$ cat config.mk
export PLATFORM = ihp-sg13g2
export DESIGN_NAME = riscv_mul_ctrl_flat
export DESIGN_NICKNAME = d
export VERILOG_FILES = /design/src/rtl/riscv_mul_ctrl_if.sv /design/src/rtl/riscv_mul_ctrl.sv /design/src/flat_wrapper.sv
export SDC_FILE = /design/constraint.sdc
export NUM_CORES = 1
export LEC_CHECK = 0
export BUFFER_PORTS_ARGS = -buffer_cell sg13g2_buf_2
export CAP_MARGIN = 20
export CORE_MARGIN = 25
export CORE_UTILIZATION = 45
export CTS_BUF_LIST = sg13g2_buf_2
export DETAILED_ROUTE_END_ITERATION = 10
export PLACE_DENSITY = 0.84
export SYNTH_ARGS = -nofsm -noshare
export SYNTH_HDL_FRONTEND = slang
export SYNTH_SLANG_ARGS = --single-unit
$ cat constraint.sdc
create_clock -name i_riscv_mul_clk -period 4 [get_ports i_riscv_mul_clk]
set_input_delay 0.4 -clock i_riscv_mul_clk [delete_from_list [all_inputs] [get_ports i_riscv_mul_clk]]
set_output_delay 0.4 -clock i_riscv_mul_clk [all_outputs]
set_load 0.02 [all_outputs]
$ cat src/rtl/riscv_mul_ctrl_if.sv
// rtl/riscv_mul_ctrl_if.sv - pipeline and multiplier signals of the RV64M multiply sequencer
interface riscv_mul_ctrl_if;
    logic        i_riscv_mulctl_req;
    logic [3:0]  i_riscv_mulctl_op;
    logic [63:0] i_riscv_mulctl_rs1;
    logic [63:0] i_riscv_mulctl_rs2;
    logic [4:0]  i_riscv_mulctl_rd;
    logic        i_riscv_mulctl_flush;
    logic        o_riscv_mulctl_stall;
    logic        o_riscv_mulctl_wb;
    logic [63:0] o_riscv_mulctl_result;
    logic [4:0]  o_riscv_mulctl_rd;
    logic        o_riscv_mulctl_timeout;
    logic [63:0] o_riscv_mulctl_mul_rs1data;
    logic [63:0] o_riscv_mulctl_mul_rs2data;
    logic [3:0]  o_riscv_mulctl_mul_mulctrl;
    logic [63:0] i_riscv_mulctl_mul_product;
    logic        i_riscv_mulctl_mul_valid;

    modport slave (
        input  i_riscv_mulctl_req, i_riscv_mulctl_op, i_riscv_mulctl_rs1, i_riscv_mulctl_rs2,
        input  i_riscv_mulctl_rd, i_riscv_mulctl_flush,
        input  i_riscv_mulctl_mul_product, i_riscv_mulctl_mul_valid,
        output o_riscv_mulctl_stall, o_riscv_mulctl_wb, o_riscv_mulctl_result, o_riscv_mulctl_rd,
        output o_riscv_mulctl_timeout,
        output o_riscv_mulctl_mul_rs1data, o_riscv_mulctl_mul_rs2data, o_riscv_mulctl_mul_mulctrl
    );

    modport master (
        output i_riscv_mulctl_req, i_riscv_mulctl_op, i_riscv_mulctl_rs1, i_riscv_mulctl_rs2,
        output i_riscv_mulctl_rd, i_riscv_mulctl_flush,
        output i_riscv_mulctl_mul_product, i_riscv_mulctl_mul_valid,
        input  o_riscv_mulctl_stall, o_riscv_mulctl_wb, o_riscv_mulctl_result, o_riscv_mulctl_rd,
        input  o_riscv_mulctl_timeout,
        input  o_riscv_mulctl_mul_rs1data, o_riscv_mulctl_mul_rs2data, o_riscv_mulctl_mul_mulctrl
    );
endinterface

$ cat src/rtl/riscv_mul_ctrl.sv
// rtl/riscv_mul_ctrl.sv - EX-stage sequencer for the shared multi-cycle RV64M multiplier
// Optional one-entry result cache: RISCV_MULCTL_CACHE_EN
module riscv_mul_ctrl #(
    parameter int TIMEOUT = 80,
    parameter int CNT_W   = 7
) (
    input logic             i_riscv_mul_clk,
    input logic             i_riscv_mul_rst,
    riscv_mul_ctrl_if.slave bus
);

    typedef enum logic [1:0] {S_IDLE, S_BUSY, S_DONE, S_DRAIN} state_t;

    state_t             state_q, state_d;
    logic [3:0]         op_q;
    logic [63:0]        rs1_q, rs2_q, result_q;
    logic [4:0]         rd_q;
    logic [CNT_W-1:0]   cnt_q;
    logic               timeout_q;

    logic               legal, flush, valid, cnt_hit;
    logic               latch, capture, hit_take, set_timeout;
    logic               stall, wb;
    logic [3:0]         mulctrl;
    logic               cache_hit;
    logic [63:0]        cache_prod;

    assign legal   = bus.i_riscv_mulctl_req & bus.i_riscv_mulctl_op[3];
    assign flush   = bus.i_riscv_mulctl_flush;
    assign valid   = bus.i_riscv_mulctl_mul_valid;
    assign cnt_hit = (cnt_q == CNT_W'(TIMEOUT - 1));

    always_comb begin
        state_d     = state_q;
        stall       = 1'b0;
        wb          = 1'b0;
        mulctrl     = 4'b0;
        latch       = 1'b0;
        capture     = 1'b0;
        hit_take    = 1'b0;
        set_timeout = 1'b0;
        case (state_q)
            S_IDLE: begin
                stall = legal;
                if (legal && !flush) begin
                    latch    = 1'b1;
                    hit_take = cache_hit;
                    state_d  = cache_hit ? S_DONE : S_BUSY;
                end
            end
            S_BUSY: begin
                stall   = 1'b1;
                mulctrl = op_q;
                if (valid) begin
                    capture = 1'b1;
                    state_d = flush ? S_IDLE : S_DONE;
                end else if (cnt_hit) begin
                    set_timeout = 1'b1;
                    state_d     = S_IDLE;
                end else if (flush) begin
                    state_d = S_DRAIN;
                end
            end
            S_DONE: begin
                wb      = !flush;
                state_d = S_IDLE;
            end
            S_DRAIN: begin
                // Keep the multiplier fed until its in-flight product arrives and is dropped.
                stall   = legal;
                mulctrl = op_q;
                if (valid) begin
                    state_d = S_IDLE;
                end else if (cnt_hit) begin
                    set_timeout = 1'b1;
                    state_d     = S_IDLE;
                end
            end
            default: state_d = S_IDLE;
        endcase
    end

    always_ff @(posedge i_riscv_mul_clk or posedge i_riscv_mul_rst) begin
        if (i_riscv_mul_rst) begin
            state_q   <= S_IDLE;
            op_q      <= '0;
            rs1_q     <= '0;
            rs2_q     <= '0;
            rd_q      <= '0;
            result_q  <= '0;
            cnt_q     <= '0;
            timeout_q <= 1'b0;
        end else begin
            state_q <= state_d;
            if (latch) begin
                op_q  <= bus.i_riscv_mulctl_op;
                rs1_q <= bus.i_riscv_mulctl_rs1;
                rs2_q <= bus.i_riscv_mulctl_rs2;
                rd_q  <= bus.i_riscv_mulctl_rd;
            end
            if (capture) begin
                result_q <= bus.i_riscv_mulctl_mul_product;
            end else if (hit_take) begin
                result_q <= cache_prod;
            end
            if (latch) begin
                cnt_q <= '0;
            end else if (state_q == S_BUSY || state_q == S_DRAIN) begin
                cnt_q <= cnt_q + CNT_W'(1);
            end
            if (set_timeout) begin
                timeout_q <= 1'b1;
            end
        end
    end

`ifdef RISCV_MULCTL_CACHE_EN
    logic        cache_vld_q;
    logic [3:0]  cache_op_q;
    logic [63:0] cache_rs1_q, cache_rs2_q, cache_prod_q;

    assign cache_hit  = cache_vld_q
                      && cache_op_q  == bus.i_riscv_mulctl_op
                      && cache_rs1_q == bus.i_riscv_mulctl_rs1
                      && cache_rs2_q == bus.i_riscv_mulctl_rs2;
    assign cache_prod = cache_prod_q;

    always_ff @(posedge i_riscv_mul_clk or posedge i_riscv_mul_rst) begin
        if (i_riscv_mul_rst) begin
            cache_vld_q  <= 1'b0;
            cache_op_q   <= '0;
            cache_rs1_q  <= '0;
            cache_rs2_q  <= '0;
            cache_prod_q <= '0;
        end else if (set_timeout) begin
            cache_vld_q <= 1'b0;
        end else if (wb) begin
            cache_vld_q  <= 1'b1;
            cache_op_q   <= op_q;
            cache_rs1_q  <= rs1_q;
            cache_rs2_q  <= rs2_q;
            cache_prod_q <= result_q;
        end
    end
`else
    assign cache_hit  = 1'b0;
    assign cache_prod = '0;
`endif

    assign bus.o_riscv_mulctl_stall       = stall;
    assign bus.o_riscv_mulctl_wb          = wb;
    assign bus.o_riscv_mulctl_result      = (state_q == S_DONE) ? result_q : '0;
    assign bus.o_riscv_mulctl_rd          = (state_q == S_DONE) ? rd_q : '0;
    assign bus.o_riscv_mulctl_timeout     = timeout_q;
    assign bus.o_riscv_mulctl_mul_rs1data = rs1_q;
    assign bus.o_riscv_mulctl_mul_rs2data = rs2_q;
    assign bus.o_riscv_mulctl_mul_mulctrl = mulctrl;

endmodule

$ cat src/flat_wrapper.sv
// flat-port wrapper written by rule: the top's interface ports become plain ports
module riscv_mul_ctrl_flat 
#(
    parameter int TIMEOUT = 80,
    parameter int CNT_W   = 7
)
  (i_riscv_mul_clk, i_riscv_mul_rst, bus_i_riscv_mulctl_req, bus_i_riscv_mulctl_op, bus_i_riscv_mulctl_rs1, bus_i_riscv_mulctl_rs2, bus_i_riscv_mulctl_rd, bus_i_riscv_mulctl_flush, bus_i_riscv_mulctl_mul_product, bus_i_riscv_mulctl_mul_valid, bus_o_riscv_mulctl_stall, bus_o_riscv_mulctl_wb, bus_o_riscv_mulctl_result, bus_o_riscv_mulctl_rd, bus_o_riscv_mulctl_timeout, bus_o_riscv_mulctl_mul_rs1data, bus_o_riscv_mulctl_mul_rs2data, bus_o_riscv_mulctl_mul_mulctrl);
  riscv_mul_ctrl_if bus_i ();
  input logic i_riscv_mul_clk;
  input logic i_riscv_mul_rst;
  input wire logic [$bits(bus_i.i_riscv_mulctl_req)-1:0] bus_i_riscv_mulctl_req;
  input wire logic [$bits(bus_i.i_riscv_mulctl_op)-1:0] bus_i_riscv_mulctl_op;
  input wire logic [$bits(bus_i.i_riscv_mulctl_rs1)-1:0] bus_i_riscv_mulctl_rs1;
  input wire logic [$bits(bus_i.i_riscv_mulctl_rs2)-1:0] bus_i_riscv_mulctl_rs2;
  input wire logic [$bits(bus_i.i_riscv_mulctl_rd)-1:0] bus_i_riscv_mulctl_rd;
  input wire logic [$bits(bus_i.i_riscv_mulctl_flush)-1:0] bus_i_riscv_mulctl_flush;
  input wire logic [$bits(bus_i.i_riscv_mulctl_mul_product)-1:0] bus_i_riscv_mulctl_mul_product;
  input wire logic [$bits(bus_i.i_riscv_mulctl_mul_valid)-1:0] bus_i_riscv_mulctl_mul_valid;
  output wire logic [$bits(bus_i.o_riscv_mulctl_stall)-1:0] bus_o_riscv_mulctl_stall;
  output wire logic [$bits(bus_i.o_riscv_mulctl_wb)-1:0] bus_o_riscv_mulctl_wb;
  output wire logic [$bits(bus_i.o_riscv_mulctl_result)-1:0] bus_o_riscv_mulctl_result;
  output wire logic [$bits(bus_i.o_riscv_mulctl_rd)-1:0] bus_o_riscv_mulctl_rd;
  output wire logic [$bits(bus_i.o_riscv_mulctl_timeout)-1:0] bus_o_riscv_mulctl_timeout;
  output wire logic [$bits(bus_i.o_riscv_mulctl_mul_rs1data)-1:0] bus_o_riscv_mulctl_mul_rs1data;
  output wire logic [$bits(bus_i.o_riscv_mulctl_mul_rs2data)-1:0] bus_o_riscv_mulctl_mul_rs2data;
  output wire logic [$bits(bus_i.o_riscv_mulctl_mul_mulctrl)-1:0] bus_o_riscv_mulctl_mul_mulctrl;
  assign bus_i.i_riscv_mulctl_req = bus_i_riscv_mulctl_req;
  assign bus_i.i_riscv_mulctl_op = bus_i_riscv_mulctl_op;
  assign bus_i.i_riscv_mulctl_rs1 = bus_i_riscv_mulctl_rs1;
  assign bus_i.i_riscv_mulctl_rs2 = bus_i_riscv_mulctl_rs2;
  assign bus_i.i_riscv_mulctl_rd = bus_i_riscv_mulctl_rd;
  assign bus_i.i_riscv_mulctl_flush = bus_i_riscv_mulctl_flush;
  assign bus_i.i_riscv_mulctl_mul_product = bus_i_riscv_mulctl_mul_product;
  assign bus_i.i_riscv_mulctl_mul_valid = bus_i_riscv_mulctl_mul_valid;
  assign bus_o_riscv_mulctl_stall = bus_i.o_riscv_mulctl_stall;
  assign bus_o_riscv_mulctl_wb = bus_i.o_riscv_mulctl_wb;
  assign bus_o_riscv_mulctl_result = bus_i.o_riscv_mulctl_result;
  assign bus_o_riscv_mulctl_rd = bus_i.o_riscv_mulctl_rd;
  assign bus_o_riscv_mulctl_timeout = bus_i.o_riscv_mulctl_timeout;
  assign bus_o_riscv_mulctl_mul_rs1data = bus_i.o_riscv_mulctl_mul_rs1data;
  assign bus_o_riscv_mulctl_mul_rs2data = bus_i.o_riscv_mulctl_mul_rs2data;
  assign bus_o_riscv_mulctl_mul_mulctrl = bus_i.o_riscv_mulctl_mul_mulctrl;
  riscv_mul_ctrl #(.TIMEOUT(TIMEOUT), .CNT_W(CNT_W)) u_core (.i_riscv_mul_clk(i_riscv_mul_clk), .i_riscv_mul_rst(i_riscv_mul_rst), .bus(bus_i));
endmodule
==> results by group, run 1 <==
Worst setup path
  – Worst path slowest cell: nor2_1
  – CP bufs+invs: 5
  – CP peak stage delay: 230 ps
  – Crit path cell chain: buf_1 -> nor2_1 -> buf_1 -> buf_1 -> buf_1 -> and2_1 -> buf_2
  – Reg2reg end: u_core.bus.o_riscv_mulctl_mul_rs2data[45]
  – FF-to-FF path depth: 7
  – Worst setup path startpoint: u_core.state_q[0]
  – CP Capture Type: primary output
  – Critical Path RT: 3600 ps
  – Critical path fanouts, max: 8
  – Most common cell on crit path: buf_1
  – R2R Setup Slk: between 2000 and 2500 ps
  – Crit Path Category: flip-flop to primary output
  – CP delay by family, top: buffers and inverters
  – Critical path startpoint category: flip-flop
  – RR Startpoint: u_core.state_q[0]
  – WP data arrival: 1790 ps

Timing
  – # setup viols final: 0
  – Slew Viols, Final: 0
  – Max-fanout violation count: 0
  – Final hold violations: 0
  – Tightest Pin Transition: 352.4 ps
  – Post-Route Setup TNS: 0 ps
  – Unrepaired setup endpoints after global routing: no
  – Fin crit period: 2186 ps
  – Slew headroom: 0.8594
  – Clk_skew: 36.64 ps
  – Period utilisation layout: 0.5465
  – Fmax: 457.5 MHz

Clock network
  – CTS hold repair buffers: 0
  – TritonCTS Buffers: 57
  – CTS tree: built
  – Clock Sink Count: 211
  – H-Tree Depth: 3
  – CTS Root Cell: buf_2
  – CTS resizes: 0
  – Worst-skew pair later-pin latency: 430 ps
  – Clock buffer depth: 3
  – Post-CTS Setup Bufs: 0
  – Clk slew on worst S/H paths: 60 ps

Detailed routing
  – Drc violations: 0
  – Vias per cell: roughly 5.4
  – Post-DR wirelength/cell: 34.19 um
  – DR pass1 iterations: 4
  – Detail Route Antenna Nets: 0
  – Vias: roughly 6000
  – Post-Route WL: approximately 38000 um
  – 1st-iter DRT viols: 300

Synthesis
  – Syn_nets: between 700 and 800
  – Mux cell area share after synthesis: 0.2309
  – Seq/Total Area, Yosys: 0.6513
  – Simple-gate portion of the synthesized area: 0.06208
  – XOR/XNOR share of the synthesized area: 0.002744
  – Synth area leaders: dfrbpq_1 65%, mux2_1 23%, and2_1 4.5%
  – Synth Area per Inst: 27.70 um2
  – Synth cell types: 24
  – Syn. warnings: 1
  – Post-synthesis compound-gate area fraction: 0.006174
  – Combinational family with the most area after synthesis: multiplexers
  – Yosys reg bits: 211
  – Area leader, netlist: dfrbpq_1
  – Synth top cells by count: 211 x dfrbpq_1, 202 x mux2_1, 78 x and2_1
  – Most common cell in the synthesized netlist: dfrbpq_1
  – Synth Cell Area: roughly 0.016 mm2
  – Top-area cell type share of the netlist area: 0.6513
  – Ys flop type: dfrbpq_1
  – Post-Syn Instances: between 500 and 600

Final layout
  – # fillers: ~1800
  – Final #Nets: 1289
  – Area of the multi-input gates: ~0.0048 mm2
  – Design area: 0.02012 mm2
  – Area Growth Syn to Fin: 26.79%
  – FF+latch area: between 0.01 and 0.015 mm2
  – Final Non-Filler Cells: roughly 1100
  – Fraction of layout cells with a size suffix above 1: 0.4319
  – Antenna diodes: 0

Pwr
  – Pwr/cell area: 283.0 mW/mm2
  – Leak pwr: 1057 nW
  – VDD IR max: 3.567 mV

Min path
  – Worst Hold End: u_core.bus.o_riscv_mulctl_mul_rs1data[42]
  – Hold crit path type: primary input to flip-flop
  – Hold Startpoint: bus_i_riscv_mulctl_rs1[42]
  – Hold Crit Depth: 2

Placement
  – GP Congestion: about 0.6
  – PortBufs: about 410
  – Post-DP HPWL: 31880 um
  – Placed cell area: 0.01943 mm2
  – Post-Place Cells: slightly above 1000

Floorplan
  – Ports: 410
  – Die Span X: 237.8 um
  – Site row count: 49
  – Die Area: 0.05655 mm2
  – Tapcells: 0
  – Initial Utilization: 0.4577
  – CORE AREA: 0.03467 mm2
  – Die height: 237.8 um

GRT
  – Residual overflow from global routing: 0
  – Global-route wire length before repair: 54300 um
  – Initial antenna violation count: 0
  – Vias in the first global route: 6670
  – Pin count of the biggest net entering global routing: 9
  – GRT Total Usage: 0.08600

Run status
  – Run status: finished, final reports clean

Job
  – # Max-Cap Violations: 0
[worst max path at each step]
stage	to	slack, ps	cells after the start
after floorplan	u_core.bus.o_riscv_mulctl_mul_rs1data[0]	1580	1
after global placement	u_core.bus.o_riscv_mulctl_mul_rs2data[42]	2070	8
after detailed placement	u_core.bus.o_riscv_mulctl_mul_rs2data[22]	1990	8
after CTS	bus_o_riscv_mulctl_result[18]	1770	7
after global routing	bus_o_riscv_mulctl_result[9]	1590	7
final	bus_o_riscv_mulctl_result[18]	1810	7
[placed cells by master, fill, tap and decap left out]
cell	synthesis	final
buf_2	11	466
dfrbpq_1	211	211
mux2_1	202	202
and2_1	78	78
buf_1	7	78
inv_1	4	20
inv_2	0	11
o21ai_1	7	7
nor2b_1	6	6
nand3_1	5	5
nand4_1	4	4
nand2_1	3	3
xnor2_1	3	3
nor2_1	2	2
a21o_1	2	2
nand3b_1	2	2
nand2b_1	2	2
nand2_2	1	1
or4_1	1	1
nor3_1	1	1
nor4_1	1	1
or2_1	1	1
a21oi_1	1	1
inv_4	0	1
[flip-flops by register name, indices dropped and copies added (netlist names)]
| register | count |
|---|---|
| u_core.bus.o_riscv_mulctl_mul_rs1data | 64 |
| u_core.op_q | 4 |
| u_core.cnt_q | 7 |
| u_core.rd_q | 5 |
| u_core.bus.o_riscv_mulctl_mul_rs2data | 64 |
| u_core.bus.o_riscv_mulctl_timeout | 1 |
| u_core.state_q | 2 |
| u_core.result_q | 64 |
[worst register-to-register path, stage by stage (launching register included)]
cell and delay (ps):
dfrbpq_1 220, buf_1 160, or4_1 230, buf_1 200
buf_1 210, buf_1 240, buf_1 260, mux2_1 210
[where the power goes]
part	internal (W)	switching (W)	total, W
combinational	0.000560	0.000518	0.00108
clock	0.000307	0.000507	0.000815
sequential	0.00360	0.000204	0.00380
[routing by layer]
metal | part of all wire | up-vias | wire length, um | global-route usage
Metal4 | 0.016 | 0 | 604 | 0.0006788
Metal5 | 0 | - | 0 | 0
Metal1 | - | 3177 | - | -
Metal2 | 0.52 | 2731 | 19560 | 0.2044
Metal3 | 0.47 | 53 | 17750 | 0.1447
[through the flow]
step	utilization	setup WS [ps]	hold slack, ps	total power (W)
2_1_floorplan	-	1579	261.6	0.004443
3_3_place_gp	0.5603	2072	274.1	0.004904
3_5_place_dp	0.5603	1993	279.5	0.004931
4_1_cts	0.5803	1773	122.4	0.005720
5_1_grt	0.5803	1590	70.97	0.005919
6_report	0.5803	1814	151.4	0.005694
[layout make-up]
type | instances | share of cell area
inverter | 4 | 0.001172
clock inverter | 28 | 0.008747
sequential | 211 | 0.5137
multi-input combinational | 322 | 0.2381
timing repair buffer | 487 | 0.2125
clock buffer | 57 | 0.02570
[logic make-up (layout without fill, tap and decap cells)]
group,count (synthesis),in the layout
compound gates,10,10
xor+xnor,3,3
buf+inv,40,576
flops,211,211
mux,202,202
simple gates,107,107
Note: power is estimated with default switching activity, not from simulation.
==> inputs of run 2 (changes only) <==
==> constraint.sdc (replaced) <==
create_clock -name i_riscv_mul_clk -period 2 [get_ports i_riscv_mul_clk]
set_input_delay 0.2 -clock i_riscv_mul_clk [delete_from_list [all_inputs] [get_ports i_riscv_mul_clk]]
set_output_delay 0.2 -clock i_riscv_mul_clk [all_outputs]
set_load 0.02 [all_outputs]
==> results by group, run 2 (synthesized netlist as in run 1, its figures left out) <==
Detailed routing
  – Vias: 7722 (+30%)
  – Post-DR wirelength/cell: 37.92 um (+11%)
  – Drc violations: 0 (unchanged)
  – Detail Route Antenna Nets: 0 (unchanged)
  – Post-Route WL: 50920 um (+34%)
  – Wl on Metal2: 28620 um (+46%)
  – DR pass1 iterations: 5 (+1)
  – 1st-iter DRT viols: 659 (+120%)
  – Vias per cell: 5.750 (+7.0%)
  – Routed wl Metal3: 20020 um (+13%)
  – Wire length on Metal4: 2278 um (+280%)

Min path
  – Hold Crit Depth: 4 (+2)
  – Hold crit path type: primary input to flip-flop
  – Hold Startpoint: bus_i_riscv_mulctl_req

Timing
  – Fin crit period: roughly 1800 ps
  – Slew headroom: 0.8572 (-0.002238)
  – Tightest Pin Transition: 358.0 ps (+5.613 ps)
  – Max-fanout violation count: 0 (unchanged)
  – Post-Route Setup TNS: 0 ps (unchanged)
  – Unrepaired setup endpoints after global routing: no
  – Slew Viols, Final: 0 (unchanged)
  – Clk_skew: 55.18 ps (+18.54 ps)
  – Period utilisation layout: 0.9027
  – Final hold violations: 0 (unchanged)
  – # setup viols final: 0 (unchanged)
  – Fmax: 553.9 MHz

GRT
  – Residual overflow from global routing: 0 (unchanged)
  – Global-route wire length before repair: 72030 um (+33%)
  – Vias in the first global route: 8181 (+23%)
  – Initial antenna violation count: 0 (unchanged)
  – Pin count of the biggest net entering global routing: 9 (unchanged)
  – GRT Total Usage: 0.1146 (+0.02859)

Clock network
  – H-Tree Depth: 3 (unchanged)
  – Post-CTS Setup Bufs: 0 (unchanged)
  – CTS tree: built
  – Clk slew on worst S/H paths: 60 ps (about the same)
  – CTS Root Cell: buf_2
  – Worst-skew pair later-pin latency: 450 ps (+20 ps)
  – Clock buffer depth: 3 (unchanged)
  – Clock Sink Count: 211 (unchanged)
  – TritonCTS Buffers: 58 (+1.8%)

Floorplan
  – Die Area: 0.05655 mm2 (unchanged)
  – Tapcells: 0 (unchanged)
  – Die Span X: 237.8 um (unchanged)
  – Initial Utilization: 0.4577 (unchanged)
  – CORE AREA: 0.03467 mm2 (unchanged)
  – Die height: 237.8 um (unchanged)
  – Ports: 410 (unchanged)
  – Site row count: 49 (unchanged)

Worst setup path
  – Critical path startpoint category: flip-flop
  – Critical path fanouts, max: 8 (unchanged)
  – Critical Path RT: 1800 ps (-1800 ps)
  – FF-to-FF path depth: 5 (-2)
  – WP data arrival: 1610 ps (-180 ps)
  – RR Startpoint: u_core.state_q[0]
  – Worst setup path startpoint: u_core.state_q[1]
  – CP Capture Type: primary output
  – Crit Path Category: flip-flop to primary output

Final layout
  – Commonest non-fill, non-tap cell in the layout: buf_2
  – Antenna diodes: 0 (unchanged)
  – Highest-count cells in the layout ignoring fill and taps: 482 x buf_2, 211 x dfrbpq_1, 202 x mux2_1, 202 x dlygate4sd3_1, 87 x buf_1
  – Area of the multi-input gates: 0.004795 mm2 (about the same)
  – # fillers: 1392 (-21%)
  – Layout Utilization: 0.6825 (+0.1021)
  – Fraction of layout cells with a size suffix above 1: 0.3656 (-0.06632)
  – Final #Nets: 1509 (+17%)
  – FF+latch area: 0.01034 mm2 (unchanged)
  – Area Growth Syn to Fin: 49.10%

Run status
  – Run status: finished, final reports clean

Pwr
  – Leak pwr: 936.9 nW (-11%)
  – VDD IR max: 5.081 mV (+42%)
  – Pwr/cell area: 507.2 mW/mm2 (+79%)

Placement
  – GP Congestion: 0.6198 (+2.5%)
  – Post-DP HPWL: 32970 um (+3.4%)
  – PortBufs: 409 (unchanged)

Job
  – # Max-Cap Violations: 0 (unchanged)
## run 2: cell type report
class	instances	area share
sequential	211	0.4368
clock inverter	35	0.008511
inverter	4	0.001150
clock buffer	65	0.02492
multi-input combinational	322	0.2027
timing repair buffer	706	0.3259
## run 2: per-layer routing
metal,vias up,part of all wire,global-route usage
Metal1,3639,-,-
Metal3,272,0.39,0.1589
Metal2,3811,0.56,0.3082
Metal5,-,0,0
Metal4,0,0.045,0.008070
## run 2: worst max-delay path, cell delays in order (launching register included)
cell and delay (ps):
dfrbpq_1 240, inv_1 100, nor2_2 160, buf_2 190, buf_2 110, buf_1 160
and2_1 140, buf_2 110
## run 2: repair_timing
item / CTS / global route
setup endpoints to repair: 0 / 8
hold buffers: 202 / 0
hold endpoints to repair: 201 / 0
gates resized for setup: 0 / 1
## run 2: per-stage QoR
step                      setup slack [ps]  instances  hold WS (ps)  power, W  cell area (um2)
after floorplan                      665.5        573         261.6  0.008864            15880
after global placement               607.0       1040         271.9  0.009827            19560
after detailed placement             532.1       1041         283.1  0.009894            19570
after CTS                            60.54       1343         43.78   0.01183            23660
after global routing                 15.24       1343         43.17   0.01241            23660
final                                194.7       1343         100.1   0.01200            23660
## run 2: worst paths after layout
kind	slack [ps]	to
setup reg to reg	530	u_core.bus.o_riscv_mulctl_mul_rs2data[54]
setup / recovery	190	bus_o_riscv_mulctl_result[29]
hold reg to reg	290	u_core.op_q[3]
min in group asynchronous	130	u_core.bus.o_riscv_mulctl_mul_rs2data[55]
max in group asynchronous	1200	u_core.bus.o_riscv_mulctl_mul_rs1data[61]
hold / removal	100	u_core.cnt_q[6]
## run 2: power by group
group	total [W]	internal (W)	switching, W
clock network	0.00181	0.000694	0.00111
logic	0.00252	0.00134	0.00118
registers	0.00767	0.00719	0.000484
total	0.0120	0.00922	0.00278
==> inputs of run 3 (changes only) <==
--- a/config.mk
+++ b/config.mk
@@ -5,13 +5,13 @@
 export SDC_FILE = /design/constraint.sdc
 export NUM_CORES = 1
 export LEC_CHECK = 0
-export BUFFER_PORTS_ARGS = -buffer_cell sg13g2_buf_2
 export CAP_MARGIN = 20
 export CORE_MARGIN = 25
-export CORE_UTILIZATION = 45
+export CORE_UTILIZATION = 56
 export CTS_BUF_LIST = sg13g2_buf_2
 export DETAILED_ROUTE_END_ITERATION = 10
-export PLACE_DENSITY = 0.84
+export DONT_BUFFER_PORTS = 1
+export PLACE_DENSITY = 0.83
 export SYNTH_ARGS = -nofsm -noshare
 export SYNTH_HDL_FRONTEND = slang
 export SYNTH_SLANG_ARGS = --single-unit
==> results by group, run 3 (synthesized netlist as in run 1, its figures left out) <==
Final layout
  – Final #Nets: 1090 (-28%)
  – Fraction of layout cells with a size suffix above 1: 0.08882 (-0.2768)
  – # fillers: 949 (-32%)
  – Area Growth Syn to Fin: 25.31%
  – Design area: 0.01989 mm2 (-16%)
  – Commonest non-fill, non-tap cell in the layout: dfrbpq_1
  – Antenna diodes: 0 (unchanged)
  – Layout Utilization: 0.7138 (+0.03132)
  – Highest-count cells in the layout ignoring fill and taps: 211 x dfrbpq_1, 208 x dlygate4sd3_1, 202 x mux2_1, 78 x and2_1, 69 x buf_1
  – FF+latch area: 0.01034 mm2 (unchanged)
  – Area of the multi-input gates: 0.004795 mm2 (unchanged)

Clock network
  – Clock Sink Count: 211 (unchanged)
  – Worst-skew pair later-pin latency: 430 ps (-20 ps)
  – CTS tree: built
  – Clk slew on worst S/H paths: 60 ps (about the same)
  – Clock buffer depth: 3 (unchanged)
  – H-Tree Depth: 3 (unchanged)
  – TritonCTS Buffers: 55 (-5.2%)
  – CTS Root Cell: buf_2

Worst setup path
  – Most common cell on crit path: buf_1
  – Crit path cell chain: buf_1 -> nor2_2 -> buf_1 -> buf_1 -> and2_1
  – Critical path fanouts, max: 8 (unchanged)
  – CP peak stage delay: 230 ps (about the same)
  – Critical Path RT: 1800 ps (about the same)
  – Worst path slowest cell: dfrbpq_1
  – WP data arrival: 1590 ps (-20 ps)
  – RR Startpoint: u_core.state_q[0]
  – Worst setup path startpoint: u_core.state_q[0]
  – CP Capture Type: primary output
  – Critical path startpoint category: flip-flop
  – Crit Path Category: flip-flop to primary output

Placement
  – GP Congestion: 0.6378 (+2.9%)
  – Post-DP HPWL: 29990 um (-9.0%)
  – Placed cell area: 0.01580 mm2 (-19%)
  – Place WS: 603.2 ps (+71.12 ps)
  – PortBufs: 0 (-100%)

Detailed routing
  – Detail Route Antenna Nets: 0 (unchanged)
  – Post-DR wirelength/cell: 49.25 um (+30%)
  – Post-Route WL: 44920 um (-12%)
  – 1st-iter DRT viols: 441 (-33%)
  – Drc violations: 0 (unchanged)
  – Vias per cell: 6.788 (+18%)
  – Vias: 6191 (-20%)
  – DR pass1 iterations: 4 (-1)

Pwr
  – Int Pwr: 0.008684 W (-5.8%)
  – Leak pwr: 713.8 nW (-24%)
  – Pwr/cell area: 567.8 mW/mm2 (+12%)
  – Switch Pwr: 0.002606 W (-6.3%)
  – Combinational power share: 0.122 (-0.088)
  – VDD IR max: 5.974 mV (+18%)
  – Part of the power in registers: 0.729 (+0.090)
  – Sw frac: 0.2308 (-0.001035)
  – Clock power frac: 0.149 (-0.002)

Timing
  – PnR worst setup slack: 211.8 ps (+17.16 ps)
  – Unrepaired setup endpoints after global routing: no
  – Slew headroom: 0.8192 (-0.03800)
  – Period utilisation layout: 0.8941 (-0.008582)
  – # setup viols final: 0 (unchanged)
  – Max-fanout violation count: 0 (unchanged)
  – Tightest Pin Transition: 453.3 ps (+95.29 ps)
  – Clk_skew: 42.12 ps (-13.06 ps)
  – Final hold violations: 0 (unchanged)
  – Fmax: 559.2 MHz (+0.96%)
  – Post-Route Setup TNS: 0 ps (unchanged)
  – Slew Viols, Final: 0 (unchanged)
  – Fin crit period: 1788 ps (-17.16 ps)

Job
  – # Max-Cap Violations: 0 (unchanged)

Floorplan
  – Tapcells: 0 (unchanged)
  – Ports: 410 (unchanged)
  – Initial Utilization: 0.5696 (+0.1119)
  – Die Area: 0.04767 mm2 (-16%)
  – Die Span X: 218.3 um (-8.2%)
  – CORE AREA: 0.02786 mm2 (-20%)
  – Site row count: 44 (-10%)
  – Die height: 218.3 um (-8.2%)

Min path
  – Hold Startpoint: bus_i_riscv_mulctl_flush
  – Hold crit path type: primary input to flip-flop

GRT
  – Vias in the first global route: 5977 (-27%)
  – Pin count of the biggest net entering global routing: 9 (unchanged)
  – GRT Total Usage: 0.1100 (-0.004596)
  – Residual overflow from global routing: 0 (unchanged)
  – Initial antenna violation count: 0 (unchanged)
  – Global-route wire length before repair: 56780 um (-21%)

Run status
  – Run status: finished, final reports clean
[run 3: routing by layer]
metal | vias to the layer above | GRT usage | routed length [um]
Metal3 | 224 | 0.1672 | 18950
Metal1 | 2790 | - | -
Metal4 | 0 | 0.004046 | 1743
Metal2 | 3177 | 0.2815 | 24220
Metal5 | - | 0 | 0
[run 3: area by class of cell]
type	count	area share
Sequential cell	211	0.5198
Multi-Input combinational cell	322	0.2411
Timing Repair Buffer	290	0.2032
Clock buffer	57	0.02600
Clock inverter	28	0.008576
Inverter	4	0.001368
[run 3: power groups by stage]
stage / logic, W / registers (W) / clock network, W
finish: 0.00138 / 0.00823 / 0.00168
global route: 0.00146 / 0.00830 / 0.00183
CTS: 0.00122 / 0.00818 / 0.00160
detailed placement: 0.00103 / 0.00826 / 0
global placement: 0.000980 / 0.00823 / 0
floorplan: 0.000906 / 0.00796 / 0
[run 3: path summary, 6_finish.rpt]
kind | slack [ps] | end | depth (start not counted)
worst max-delay path | 210 | bus_o_riscv_mulctl_result[12] | 5
worst min-delay path | 110 | u_core.cnt_q[4] | 3
worst max register to register | 390 | u_core.state_q[1] | 6
worst min register to register | 310 | u_core.op_q[3] | 1
max in group asynchronous | 840 | u_core.bus.o_riscv_mulctl_mul_rs2data[63] | 5
min in group asynchronous | 380 | u_core.result_q[22] | 2
[run 3: through the flow]
stage,hold slack [ps],cells,total power [W]
4_1_cts,-101.9,846,0.01100
3_5_place_dp,298.0,619,0.009293
5_1_grt,45.71,912,0.01160
2_1_floorplan,261.6,573,0.008864
6_report,111.5,912,0.01129
3_3_place_gp,301.1,619,0.009207
[run 3: worst max-delay path: cells and delay by family, from the launching register on]
family,cells,cell delay [ps]
AND/OR/NAND/NOR,2,380
flip-flops,1,230
buffers and inverters,3,570
[run 3: what timing repair did]
| item | CTS | global route |
|---|---|---|
| hold endpoints to repair | 206 | 64 |
| endpoints found under the setup margin | 0 | 9 |
| hold buffers | 142 | 66 |
| gates resized for setup | 0 | 1 |
| setup buffers | 0 | 0 |
